===== src/rtl/mem_arb_pkg.sv =====
// Shared types for the unified-memory arbiter: FSM states, requester ids,
// write-mode encodings and the bit layout of the request/winner vectors.
package mem_arb_pkg;

  typedef enum logic {
    IDLE = 1'b0,
    BUSY = 1'b1
  } state_e;

  typedef enum logic [1:0] {
    REQ_NONE = 2'd0,
    REQ_IF   = 2'd1,
    REQ_D    = 2'd2,
    REQ_DBG  = 2'd3
  } req_id_e;

  localparam logic [1:0] WM_RD  = 2'b00;
  localparam logic [1:0] WM_LO  = 2'b01;
  localparam logic [1:0] WM_HI  = 2'b10;
  localparam logic [1:0] WM_ALL = 2'b11;

  // Bit positions inside the 3-bit request and one-hot winner vectors.
  localparam int RI_IF  = 0;
  localparam int RI_D   = 1;
  localparam int RI_DBG = 2;

  function automatic req_id_e win_to_id(input logic [2:0] win);
    req_id_e id;
    id = REQ_NONE;
    if (win[RI_IF])       id = REQ_IF;
    else if (win[RI_D])   id = REQ_D;
    else if (win[RI_DBG]) id = REQ_DBG;
    return id;
  endfunction

endpackage


===== src/rtl/mem_arb_pick.sv =====
// Combinational priority picker: data > fetch > debug, except a starved
// fetch request beats everything.
module mem_arb_pick
  import mem_arb_pkg::*;
(
  input  logic [2:0] req_i,
  input  logic       starve_i,
  output logic [2:0] win_o
);

  always_comb begin
    win_o = 3'b000;
    if (starve_i && req_i[RI_IF]) win_o[RI_IF]  = 1'b1;
    else if (req_i[RI_D])         win_o[RI_D]   = 1'b1;
    else if (req_i[RI_IF])        win_o[RI_IF]  = 1'b1;
    else if (req_i[RI_DBG])       win_o[RI_DBG] = 1'b1;
  end

endmodule


===== src/rtl/mem_arbiter.sv =====
// Single-port memory arbiter sharing one memory between fetch, load/store
// and (with MEM_ARB_DBG_EN defined) a read-only debug port.
module mem_arbiter
  import mem_arb_pkg::*;
#(
  parameter int AW         = 8,
  parameter int DW         = 64,
  parameter int MEM_LAT    = 1,
  parameter int STARVE_MAX = 4
) (
  input  logic          clk,
  input  logic          reset,
  input  logic          if_req,
  input  logic [AW-1:0] if_addr,
  output logic          if_gnt,
  output logic          if_rvalid,
  output logic [DW-1:0] if_rdata,
  input  logic          d_req,
  input  logic [AW-1:0] d_addr,
  input  logic [DW-1:0] d_wdata,
  input  logic [1:0]    d_wmode,
  output logic          d_gnt,
  output logic          d_rvalid,
  output logic [DW-1:0] d_rdata,
  output logic          mem_en,
  output logic [1:0]    mem_we,
  output logic [AW-1:0] mem_addr,
  output logic [DW-1:0] mem_wdata,
  input  logic [DW-1:0] mem_rdata,
`ifdef MEM_ARB_DBG_EN
  input  logic          dbg_req,
  input  logic [AW-1:0] dbg_addr,
  output logic          dbg_gnt,
  output logic          dbg_rvalid,
  output logic [DW-1:0] dbg_rdata,
`endif
  output state_e        state_o
);

  localparam int LW = $clog2(MEM_LAT + 1);
  localparam int SW = $clog2(STARVE_MAX + 1);

  state_e        state_q;
  logic [LW-1:0] lat_cnt_q;
  logic [SW-1:0] starve_cnt_q;
  req_id_e       owner_q;
  logic          if_rvalid_q, d_rvalid_q;
  logic [DW-1:0] if_rdata_q, d_rdata_q;

  logic          arb_ok, starve_hit, win_is_read;
  logic [2:0]    req_vec, win;
  logic          dbg_req_w;
  logic [AW-1:0] dbg_addr_w;

`ifdef MEM_ARB_DBG_EN
  logic          dbg_rvalid_q;
  logic [DW-1:0] dbg_rdata_q;
  assign dbg_req_w  = dbg_req;
  assign dbg_addr_w = dbg_addr;
  assign dbg_gnt    = win[RI_DBG];
  assign dbg_rvalid = dbg_rvalid_q;
  assign dbg_rdata  = dbg_rdata_q;
`else
  assign dbg_req_w  = 1'b0;
  assign dbg_addr_w = '0;
`endif

  // Grants only from IDLE and never while reset is asserted.
  assign arb_ok     = (state_q == IDLE) && !reset;
  assign req_vec    = arb_ok ? {dbg_req_w, d_req, if_req} : 3'b000;
  assign starve_hit = (starve_cnt_q == SW'(STARVE_MAX));

  mem_arb_pick u_pick (
    .req_i    (req_vec),
    .starve_i (starve_hit),
    .win_o    (win)
  );

  assign if_gnt      = win[RI_IF];
  assign d_gnt       = win[RI_D];
  assign mem_en      = |win;
  assign mem_we      = win[RI_D] ? d_wmode : WM_RD;
  assign win_is_read = win[RI_IF] | win[RI_DBG] | (win[RI_D] && (d_wmode == WM_RD));

  always_comb begin
    mem_addr  = '0;
    mem_wdata = '0;
    if (win[RI_D]) begin
      mem_addr  = d_addr;
      mem_wdata = d_wdata;
    end else if (win[RI_IF]) begin
      mem_addr = if_addr;
    end else if (win[RI_DBG]) begin
      mem_addr = dbg_addr_w;
    end
  end

  always_ff @(posedge clk or posedge reset) begin
    if (reset) begin
      state_q      <= IDLE;
      lat_cnt_q    <= '0;
      starve_cnt_q <= '0;
      owner_q      <= REQ_NONE;
      if_rvalid_q  <= 1'b0;
      d_rvalid_q   <= 1'b0;
      if_rdata_q   <= '0;
      d_rdata_q    <= '0;
`ifdef MEM_ARB_DBG_EN
      dbg_rvalid_q <= 1'b0;
      dbg_rdata_q  <= '0;
`endif
    end else begin
      if_rvalid_q <= 1'b0;
      d_rvalid_q  <= 1'b0;
`ifdef MEM_ARB_DBG_EN
      dbg_rvalid_q <= 1'b0;
`endif
      unique case (state_q)
        IDLE: begin
          // Only fetch losing to data counts as starvation; debug never does.
          if (win[RI_IF])
            starve_cnt_q <= '0;
          else if (win[RI_D] && if_req && !starve_hit)
            starve_cnt_q <= starve_cnt_q + SW'(1);
          if (win_is_read) begin
            state_q   <= BUSY;
            lat_cnt_q <= LW'(MEM_LAT);
            owner_q   <= win_to_id(win);
          end
        end
        BUSY: begin
          if (lat_cnt_q == LW'(1)) begin
            state_q   <= IDLE;
            lat_cnt_q <= '0;
            unique case (owner_q)
              REQ_IF: begin
                if_rvalid_q <= 1'b1;
                if_rdata_q  <= mem_rdata;
              end
              REQ_D: begin
                d_rvalid_q <= 1'b1;
                d_rdata_q  <= mem_rdata;
              end
`ifdef MEM_ARB_DBG_EN
              REQ_DBG: begin
                dbg_rvalid_q <= 1'b1;
                dbg_rdata_q  <= mem_rdata;
              end
`endif
              default: ;
            endcase
          end else begin
            lat_cnt_q <= lat_cnt_q - LW'(1);
          end
        end
        default: state_q <= IDLE;
      endcase
    end
  end

  assign if_rvalid = if_rvalid_q;
  assign if_rdata  = if_rdata_q;
  assign d_rvalid  = d_rvalid_q;
  assign d_rdata   = d_rdata_q;
  assign state_o   = state_q;

endmodule

===== config.mk =====
export PLATFORM = asap7
export DESIGN_NAME = mem_arbiter
export DESIGN_NICKNAME = d
export VERILOG_FILES = /design/src/rtl/mem_arb_pkg.sv /design/src/rtl/mem_arb_pick.sv /design/src/rtl/mem_arbiter.sv
export SDC_FILE = /design/constraint.sdc
export NUM_CORES = 1
export LEC_CHECK = 0
export BUFFER_PORTS_ARGS = -buffer_cell BUFx2_ASAP7_75t_R
export CAP_MARGIN = 0
export CORE_MARGIN = 2
export CORE_UTILIZATION = 50
export CORNER = TC
export CTS_BUF_LIST = BUFx8_ASAP7_75t_R
export DETAILED_ROUTE_END_ITERATION = 6
export PLACE_DENSITY = 0.91
export SLEW_MARGIN = 20
export SYNTH_ARGS = -nofsm -noshare
export SYNTH_HDL_FRONTEND = slang
export SYNTH_HIERARCHICAL = 1
export SYNTH_MINIMUM_KEEP_SIZE = 0
export SYNTH_SLANG_ARGS = --single-unit
export TNS_END_PERCENT = 10

===== constraint.sdc =====
# times in ps, capacitances in fF
create_clock -name clk -period 1340 [get_ports clk]
set_input_delay 268 -clock clk [delete_from_list [all_inputs] [get_ports clk]]
set_output_delay 268 -clock clk [all_outputs]
set_load 5 [all_outputs]

==> results of run 1 <==
-- layout by cell type, fill, tap and decap left out --
master | synthesis | routed
CKINVDCx5p33 | 0 | 1
NAND2x1 | 3 | 3
AND4x1 | 2 | 2
BUFx3 | 12 | 5
OA211x2 | 2 | 2
BUFx2 | 12 | 357
DFFASRHQNx1 | 137 | 137
AND3x1 | 4 | 4
AO21x1 | 5 | 5
INVx3 | 0 | 3
INVx4 | 0 | 5
BUFx16f | 0 | 2
OR3x1 | 1 | 1
BUFx8 | 0 | 20
INVx2 | 2 | 7
TIELOx1 | 1 | 1
NOR2x1 | 7 | 7
AND3x2 | 1 | 1
OR4x1 | 3 | 3
AO22x1 | 8 | 8
TIEHIx1 | 1 | 137
AOI21x1 | 4 | 4
INVx1 | 139 | 136
OA21x2 | 131 | 131
OR2x2 | 129 | 129
AND2x2 | 68 | 68
-- flip-flops by register name, indices dropped and copies added (netlist names) --
register / flops
d_rdata: 64
d_rvalid: 1
if_rdata: 64
if_rvalid: 1
lat_cnt_q: 1
owner_q: 2
starve_cnt_q: 3
state_o: 1
-- synthesized netlist by cell type, types with 4 or more instances --
library cell  count  area, µm²
DFFASRHQNx1     137       51.9
INVx1           139       6.08
BUFx2            12      0.875
AO21x1            5      0.437
OR2x2           129       11.3
OA21x2          131       13.4
BUFx3            12       1.05
AND3x1            4      0.350
BUFx6f            4      0.583
AND2x2           68       5.95
NOR2x1            7      0.612
BUFx4f           10       1.17
AOI21x1           4      0.467
AO22x1            8       1.05
-- metrics by stage --
stage                     power [mW]  std cells
after floorplan                0.532        822
after global placement         0.631       1246
after detailed placement       0.636       1246
after CTS                      0.736       1277
after global routing           0.757       1279
final                          0.735       1279
-- per-layer routing --
layer | wire (µm) | vias to the layer above
M5 | 175 | 4
M2 | 836 | 4096
M6 | 0 | 2
M7 | 6 | -
M4 | 677 | 167
M3 | 1310 | 757
M1 | - | 2887
-- cells by family after synthesis --
| logic type | count (synthesis) | share of synthesized area |
|---|---|---|
| DFF | 137 | 0.538 |
| and+or+nand+nor | 218 | 0.198 |
| buffers and inverters | 179 | 0.102 |
| AOI/OAI and AO/OA | 150 | 0.161 |
| other | 2 | 0.000906 |
-- power groups by stage --
stage | Sequential, mW | Combinational (mW) | Clock [mW]
global route | 0.242 | 0.411 | 0.104
CTS | 0.240 | 0.396 | 0.101
finish | 0.239 | 0.396 | 0.0996
floorplan | 0.239 | 0.294 | 0
detailed placement | 0.242 | 0.394 | 0
global placement | 0.241 | 0.390 | 0
-- cell type report --
class,count,area (µm²)
multi-input cells,368,34.7
well taps,100,2.92
repair buffers,364,27.1
fillers,929,53.1
clock inverters,11,1.06
flip-flops and latches,137,51.9
clock buffers,20,3.50
inverters,141,6.27
tie cells,138,6.04
-- how the worst max path moves through the flow --
stage                    endpoint  slack [ps]  depth (start not counted)
CTS                   mem_addr[5]         419                          9
finish                mem_addr[5]         404                          9
global route          mem_addr[2]         388                          9
global placement      mem_addr[5]         424                          9
detailed placement    mem_addr[5]         419                          9
floorplan           mem_wdata[11]         116                          8
-- critical path, delay by kind of cell --
| kind | cells | cell delay (ps) |
|---|---|---|
| buf+inv | 5 | 197 |
| compound gates | 2 | 57 |
| simple gates | 2 | 111 |
==> impl_metrics.py, run 1 <==
metrics = {
    "power": {
        "switching_share": 0.412,
        "pwr-share-seq": 0.326,
        "power_frac_clock": 0.136,
        "power_switching_uw": 303,
        "comb_power_share": 0.539,
        "leakagePower_nw": 109,
        "power_density_nw_per_um2": 5510,
        "vdd_drop_max_v": 0.00152,
        "power.internal_uw": 432,
    },
    "timing": {
        "fin_ws_ps": 404,
        "fmax_ghz": 1.07,
        "rsz0062_at_grt": "false",
        "worst_slew_pin_slew_ps": 217,
        "setup_tns_ps": 0,
        "hold_violations": 0,
        "period_share": 0.698,
        "holdWs_ps": 68.3,
        "finalCriticalPeriod_ps": 936,
        "drv_slew": 0,
        "slew-limit-headroom": 0.323,
        "setup_viol": 0,
        "fin_worst_skew_ps": 4.75,
    },
    "global_route": {
        "grt_start_max_net_pins": 83,
        "grt_use_m3": 0.204,
        "grt_pass1_vias": 7530,
        "gr-usage-all-layers": 0.110,
        "grt_overflow_total": 0,
        "grtUsagem2": 0.193,
        "grt_pass1_wl_um": 4380,
        "m4_usage": 0.112,
        "grt.busiest_layer": "M3",
    },
    "final_layout": {
        "diodes": 0,
        "area_growth_pct": 38.2,
        "nNetsFinal": 1317,
        "drive_gt1_frac": 0.620,
        "post-route-cell-area_um2": 134,
        "final_util": 0.716,
    },
    "setup_path": {
        "critPathKind": "input port to primary output",
        "crit_chain": "BUFx2, INVx4, AND3x1, INVx2, AOI21x1, BUFx3, NOR2x1, AO22x1, BUFx2",
        "worst_r2r_startpoint": "state_o",
        "r2r_setup_slack_ps": 976,
        "crit_fanout": 82,
        "critPathMaxStageDelay_ps": 74,
        "critPathLaunch": "reset",
        "critPathArrivalTime_ps": 668,
        "r2r_cells": 7,
        "end_kind": "primary output",
        "cp-start-kind": "input port",
        "path_common_cell": "BUFx2",
        "timing.rr.end": "starve_cnt_q[2]",
        "crit_required_ps": 1072,
        "slowest_stage": "BUFx3",
    },
    "cts": {
        "clock_sinks": 137,
        "cts_resized": 0,
        "clock_latency_ps": 63,
        "clk_pin_slew_ps": 15,
        "hold_buffers": 0,
        "postCtsSetupBuffers": 0,
        "cts_buffers": 17,
        "root_buffer": "BUFx8",
        "h-tree-depth": 4,
        "cts_tree": "done",
        "clock_path_buffers": 2,
    },
    "worst_hold_path": {
        "hp-start": "starve_cnt_q[0]",
        "hold_path.class": "flip-flop to flip-flop",
        "worstHoldEndpoint": "starve_cnt_q[0]",
        "whs_path_depth": 1,
    },
    "yosys": {
        "avgSynthCellArea_um2": 0.141,
        "yosys_warnings": 33,
        "synth.distinct_cells": 23,
        "ys_seq_elements": 137,
        "ys_seq_area_frac": 0.538,
        "synth-async-reset-ratio": 1.00,
        "synthFlopType": "DFFASRHQNx1",
        "netlist_area_um2": 96.6,
        "synth_cells": 686,
    },
    "drt": {
        "vias": 7913,
        "routedWlPerCell_um": 2.35,
        "drtAntennaViolNets": 0,
        "wl_um": 3010,
        "drtIter0Drc": 115,
        "drtPass1Iterations": 4,
        "routed_via_density": 6.19,
        "drc": 0,
    },
    "placement": {
        "place.gp.congestion": 0.665,
        "pre_cts_ws_ps": 419,
        "dpl_cell_area_um2": 128,
        "dp_hpwl_um": 2380,
        "io_buffers": 357,
    },
    "floorplanning": {
        "die_area_um2": 320,
        "core.rowCount": 50,
        "fp.dieW_um": 17.9,
        "initial_core_util": 0.518,
        "top_level_ports": 358,
        "core_um2": 187,
        "fp.dieH_um": 17.9,
    },
    "run_status": {
        "status": "completed",
    },
    "job": {
        "maxCapViolations": 0,
    },
}
(Power assumes the default switching activity.)
==> run 2, diff against run 1 <==
--- a/config.mk
+++ b/config.mk
@@ -8,11 +8,11 @@
 export BUFFER_PORTS_ARGS = -buffer_cell BUFx2_ASAP7_75t_R
 export CAP_MARGIN = 0
 export CORE_MARGIN = 2
-export CORE_UTILIZATION = 50
+export CORE_UTILIZATION = 45
 export CORNER = TC
 export CTS_BUF_LIST = BUFx8_ASAP7_75t_R
 export DETAILED_ROUTE_END_ITERATION = 6
-export PLACE_DENSITY = 0.91
+export PLACE_DENSITY = 0.87
 export SLEW_MARGIN = 20
 export SYNTH_ARGS = -nofsm -noshare
 export SYNTH_HDL_FRONTEND = slang
==> constraint.sdc (replaced) <==
# times in ps, capacitances in fF
create_clock -name clk -period 840 [get_ports clk]
set_input_delay 168 -clock clk [delete_from_list [all_inputs] [get_ports clk]]
set_output_delay 168 -clock clk [all_outputs]
set_load 5 [all_outputs]
==> run 2 against run 1 <==
Against the previous run: flip-flop and latch count unchanged; non-clock buffer count fell by 1; global-route usage is 1.2 points lower; largest cell class unchanged; setup slack lost 230 ps; sequential share of layout area is 0.089 points higher; clock power is 61% higher; critical path depth fell by 1; via count is 0.96% lower.
==> impl_metrics.py, run 2 (synthesized netlist as in run 1, its figures left out) <==
metrics = {
    "run_status": {
        "status": "completed",
    },
    "setup_path": {
        "end_kind": "primary output",
        "critPathKind": "input port to primary output",
        "r2r_setup_slack_ps": 473,
        "r2r_cells": 4,
        "worst_r2r_startpoint": "state_o",
        "critPathArrivalTime_ps": 496,
        "cp-start-kind": "input port",
        "crit_required_ps": 672,
        "timing.rr.end": "d_rdata[17]",
        "crit_fanout": 81,
    },
    "global_route": {
        "m4_usage": 0.0970,
        "grt_pass1_wl_um": 4250,
        "grt_pass1_vias": 7371,
        "gr-usage-all-layers": 0.0987,
        "grt.busiest_layer": "M2",
        "grt_start_max_net_pins": 82,
        "grtUsagem2": 0.189,
        "grt_use_m3": 0.168,
        "grt_overflow_total": 0,
    },
    "drt": {
        "vias": 7837,
        "drtAntennaViolNets": 0,
        "drtPass1Iterations": 3,
        "drtIter0Drc": 164,
        "wl_um": 2900,
        "routedWlPerCell_um": 2.26,
        "drc": 0,
        "routed_via_density": 6.10,
    },
    "timing": {
        "finalCriticalPeriod_ps": 664,
        "slew-limit-headroom": 0.244,
        "hold_violations": 0,
        "worst_slew_pin_slew_ps": 242,
        "setup_tns_ps": 0,
        "drv_slew": 0,
        "fin_worst_skew_ps": 4.14,
        "period_share": 0.791,
        "fin_ws_ps": 176,
        "rsz0062_at_grt": "false",
        "fmax_ghz": 1.51,
        "setup_viol": 0,
    },
    "final_layout": {
        "area_growth_pct": 37.9,
        "nNetsFinal": 1316,
        "final_common_cell": "BUFx2",
        "drive_gt1_frac": 0.619,
        "layout_common_cells": "357 x BUFx2, 137 x INVx1, 137 x DFFASRHQNx1, 137 x TIEHIx1, 131 x OA21x2",
        "diodes": 0,
    },
    "cts": {
        "clk_pin_slew_ps": 17,
        "cts_resized": 0,
        "root_buffer": "BUFx8",
        "cts_buffers": 17,
        "hold_buffers": 0,
        "clock_path_buffers": 2,
        "postCtsSetupBuffers": 0,
        "h-tree-depth": 4,
        "cts_tree": "done",
        "clock_sinks": 137,
        "clock_latency_ps": 62,
    },
    "floorplanning": {
        "fp.dieH_um": 18.7,
        "fp.dieW_um": 18.7,
        "top_level_ports": 358,
        "core_um2": 209,
        "die_area_um2": 348,
        "initial_core_util": 0.463,
        "core.rowCount": 53,
    },
    "power": {
        "power_density_nw_per_um2": 8750,
        "total_power_mw": 1.17,
        "vdd_drop_max_v": 0.00284,
        "leakagePower_nw": 107,
    },
    "placement": {
        "place.gp.congestion": 0.668,
        "dp_hpwl_um": 2280,
        "pre_cts_ws_ps": 188,
        "io_buffers": 357,
    },
    "worst_hold_path": {
        "worstHoldEndpoint": "lat_cnt_q",
        "whs_path_depth": 1,
        "hp-start": "lat_cnt_q",
        "hold_path.class": "flip-flop to flip-flop",
    },
    "job": {
        "maxCapViolations": 0,
    },
}
## run 2: critical path, stage by stage
cell,delay [ps]
BUFx2,19
INVx4,49
AND3x1,46
INVx2,12
AOI21x1,17
BUFx3,73
AND2x2,39
BUFx2,29
## run 2: worst max-delay path by stage
stage | from | endpoint | slack, ps | cells after the start
finish | reset | mem_wdata[57] | 176 | 8
global route | reset | mem_wdata[30] | 161 | 8
CTS | reset | mem_addr[1] | 187 | 8
detailed placement | reset | mem_addr[1] | 188 | 8
global placement | reset | mem_addr[7] | 191 | 8
floorplan | reset | mem_wdata[11] | 51 | 8
## run 2: metrics by stage
| stage | instance area (µm²) | utilization | hold WS [ps] | std cells |
|---|---|---|---|---|
| 6_report | 133 | 0.639 | 67.6 | 1285 |
| 5_1_grt | 133 | 0.639 | 69.4 | 1285 |
| 4_1_cts | 133 | 0.639 | 67.5 | 1285 |
| 3_5_place_dp | 129 | 0.617 | 68.0 | 1253 |
| 3_3_place_gp | 129 | 0.617 | 66.9 | 1253 |
| 2_1_floorplan | 103 | - | 63.5 | 822 |
## run 2: routing by layer
metal	share of wire	wire, µm
M3	0.41	1180
M7	0.0021	6
M6	0.00069	2
M5	0.065	189
M4	0.22	637
M2	0.31	886
## run 2: area by class of cell
cell class                      instances  area [µm²]
Clock buffer                           18        3.15
Clock inverter                         14        1.43
Sequential cell                       137        51.9
Tap cell                              106        3.09
Fill cell                            1088        75.4
Inverter                              141        6.27
Timing Repair Buffer                  363        26.6
Tie cell                              138        6.04
Multi-Input combinational cell        368        34.7
## run 2: report_power, final
group	switching [mW]	internal, mW	total, mW
sequential	0.0336	0.347	0.380
combinational	0.372	0.253	0.626
clock	0.0794	0.0805	0.160
total	0.485	0.681	1.17
==> run 3, diff against run 2 <==
==> constraint.sdc (replaced) <==
# times in ps, capacitances in fF
create_clock -name clk -period 570 [get_ports clk]
set_input_delay 114 -clock clk [delete_from_list [all_inputs] [get_ports clk]]
set_output_delay 114 -clock clk [all_outputs]
set_load 5 [all_outputs]
==> run 3 against run 2 <==
Against the previous run: total power rose by 49%; clock skew fell by 0.087 ps; final cell count barely moved; via count rose by 0.92%; sequential share of layout area fell by 0.25 points; register-to-register slack got worse by 260 ps; largest cell class unchanged.
==> impl_metrics.py, run 3 (synthesized netlist as in run 1, its figures left out) <==
metrics = {
    "global_route": {
        "grt_start_max_net_pins": 112,
        "grt_pass1_wl_um": 4350,
        "gr-usage-all-layers": 0.101,
        "grt_overflow_total": 0,
        "grt_pass1_vias": 7529,
    },
    "final_layout": {
        "area_growth_pct": 38.8,
        "diodes": 0,
        "nNetsFinal": 1317,
        "drive_gt1_frac": 0.620,
        "final_util": 0.643,
        "final_common_cell": "BUFx2",
        "post-route-cell-area_um2": 134,
        "layout_common_cells": "357 x BUFx2, 137 x DFFASRHQNx1, 137 x TIEHIx1",
    },
    "power": {
        "vdd_drop_max_v": 0.00416,
        "power_density_nw_per_um2": 12900,
        "total_power_mw": 1.73,
        "leakagePower_nw": 108,
    },
    "floorplanning": {
        "die_area_um2": 348,
        "core.rowCount": 53,
        "top_level_ports": 358,
        "initial_core_util": 0.463,
        "fp.dieW_um": 18.7,
        "core_um2": 209,
        "fp.dieH_um": 18.7,
    },
    "cts": {
        "cts_tree": "done",
        "h-tree-depth": 4,
        "clock_sinks": 137,
        "postCtsSetupBuffers": 0,
        "clock_path_buffers": 2,
        "clock_latency_ps": 62,
        "hold_buffers": 0,
        "clk_pin_slew_ps": 17,
        "cts_buffers": 17,
        "cts_resized": 0,
        "root_buffer": "BUFx8",
    },
    "timing": {
        "slew-limit-headroom": 0.149,
        "finalCriticalPeriod_ps": 493,
        "setup_tns_ps": 0,
        "drv_slew": 0,
        "hold_violations": 0,
        "fmax_ghz": 2.03,
        "rsz0062_at_grt": "false",
        "fin_worst_skew_ps": 4.06,
        "period_share": 0.865,
        "setup_viol": 0,
        "worst_slew_pin_slew_ps": 272,
    },
    "setup_path": {
        "crit_required_ps": 456,
        "cp-start-kind": "input port",
        "critPathKind": "input port to primary output",
        "critPathArrivalTime_ps": 379,
        "crit_fanout": 29,
        "end_kind": "primary output",
        "r2r_cells": 4,
    },
    "drt": {
        "drtPass1Iterations": 4,
        "routedWlPerCell_um": 2.30,
        "drtIter0Drc": 147,
        "dr_wl_m3_um": 1230,
        "drtAntennaViolNets": 0,
        "wl_um": 2960,
        "drc": 0,
        "vias": 7909,
        "wl_m4_um": 677,
        "routedLengthm2_um": 876,
        "routed_via_density": 6.15,
    },
    "run_status": {
        "status": "completed",
    },
    "placement": {
        "place.gp.congestion": 0.642,
        "dp_hpwl_um": 2360,
        "dpl_cell_area_um2": 129,
        "io_buffers": 357,
    },
    "job": {
        "maxCapViolations": 0,
    },
    "worst_hold_path": {
        "hold_path.class": "input port to async pin",
    },
}
## run 3: changes by cell type in the layout (fill, tap and decap cells not counted), sizes merged
cell and delta:
INV -3, CKINVDC +2, BUF +2
## run 3: cell type report
| type | count | area (µm²) |
|---|---|---|
| inverters | 141 | 6.27 |
| fillers | 1018 | 74.6 |
| clock inverters | 13 | 1.95 |
| multi-input cells | 368 | 34.7 |
| repair buffers | 364 | 26.8 |
| clock buffers | 19 | 3.32 |
| tie cells | 138 | 6.04 |
| well taps | 106 | 3.09 |
| flip-flops and latches | 137 | 51.9 |
## run 3: path summary, 6_finish.rpt
| kind | slack, ps | to | from |
|---|---|---|---|
| max in group asynchronous | 344 | if_rdata[8] | reset |
| min in group clk | 67 | starve_cnt_q[0] | starve_cnt_q[0] |
| min | 61 | if_rdata[35] | reset |
| max reg2reg | 214 | if_rdata[56] | state_o |
| min reg2reg | 67 | starve_cnt_q[0] | starve_cnt_q[0] |
| max | 77 | mem_addr[0] | reset |
## run 3: worst max-delay path, cell delays in order
cell	delay, ps
BUFx2	19
INVx4	28
AND3x1	39
INVx2	12
OA21x2	35
INVx1	21
NOR2x1	28
AO22x1	37
BUFx2	29
## run 3: per-layer routing
layer  GRT usage  up-vias  share of wire
M4         0.104      147           0.23
M5        0.0366        0          0.059
M3         0.180      778           0.42
M6             0        0              0
M2         0.186     4096           0.30
M7             0        -              0
M1             -     2888              -
## run 3: metrics by stage
step | hold WS [ps] | instances | setup WS (ps)
6_report | 60.5 | 1286 | 76.8
3_5_place_dp | 67.4 | 1254 | 88.6
5_1_grt | 60.0 | 1286 | 68.8
3_3_place_gp | 66.4 | 1254 | 94.7
4_1_cts | 63.7 | 1286 | 86.2
2_1_floorplan | 63.5 | 822 | 6.67
## run 3: power by group
| part | leakage (nW) | internal (mW) | total, mW | switching (mW) |
|---|---|---|---|---|
| registers | 25.3 | 0.511 | 0.561 | 0.0501 |
| logic | 76.6 | 0.373 | 0.922 | 0.549 |
| clock network | 6.19 | 0.127 | 0.250 | 0.124 |
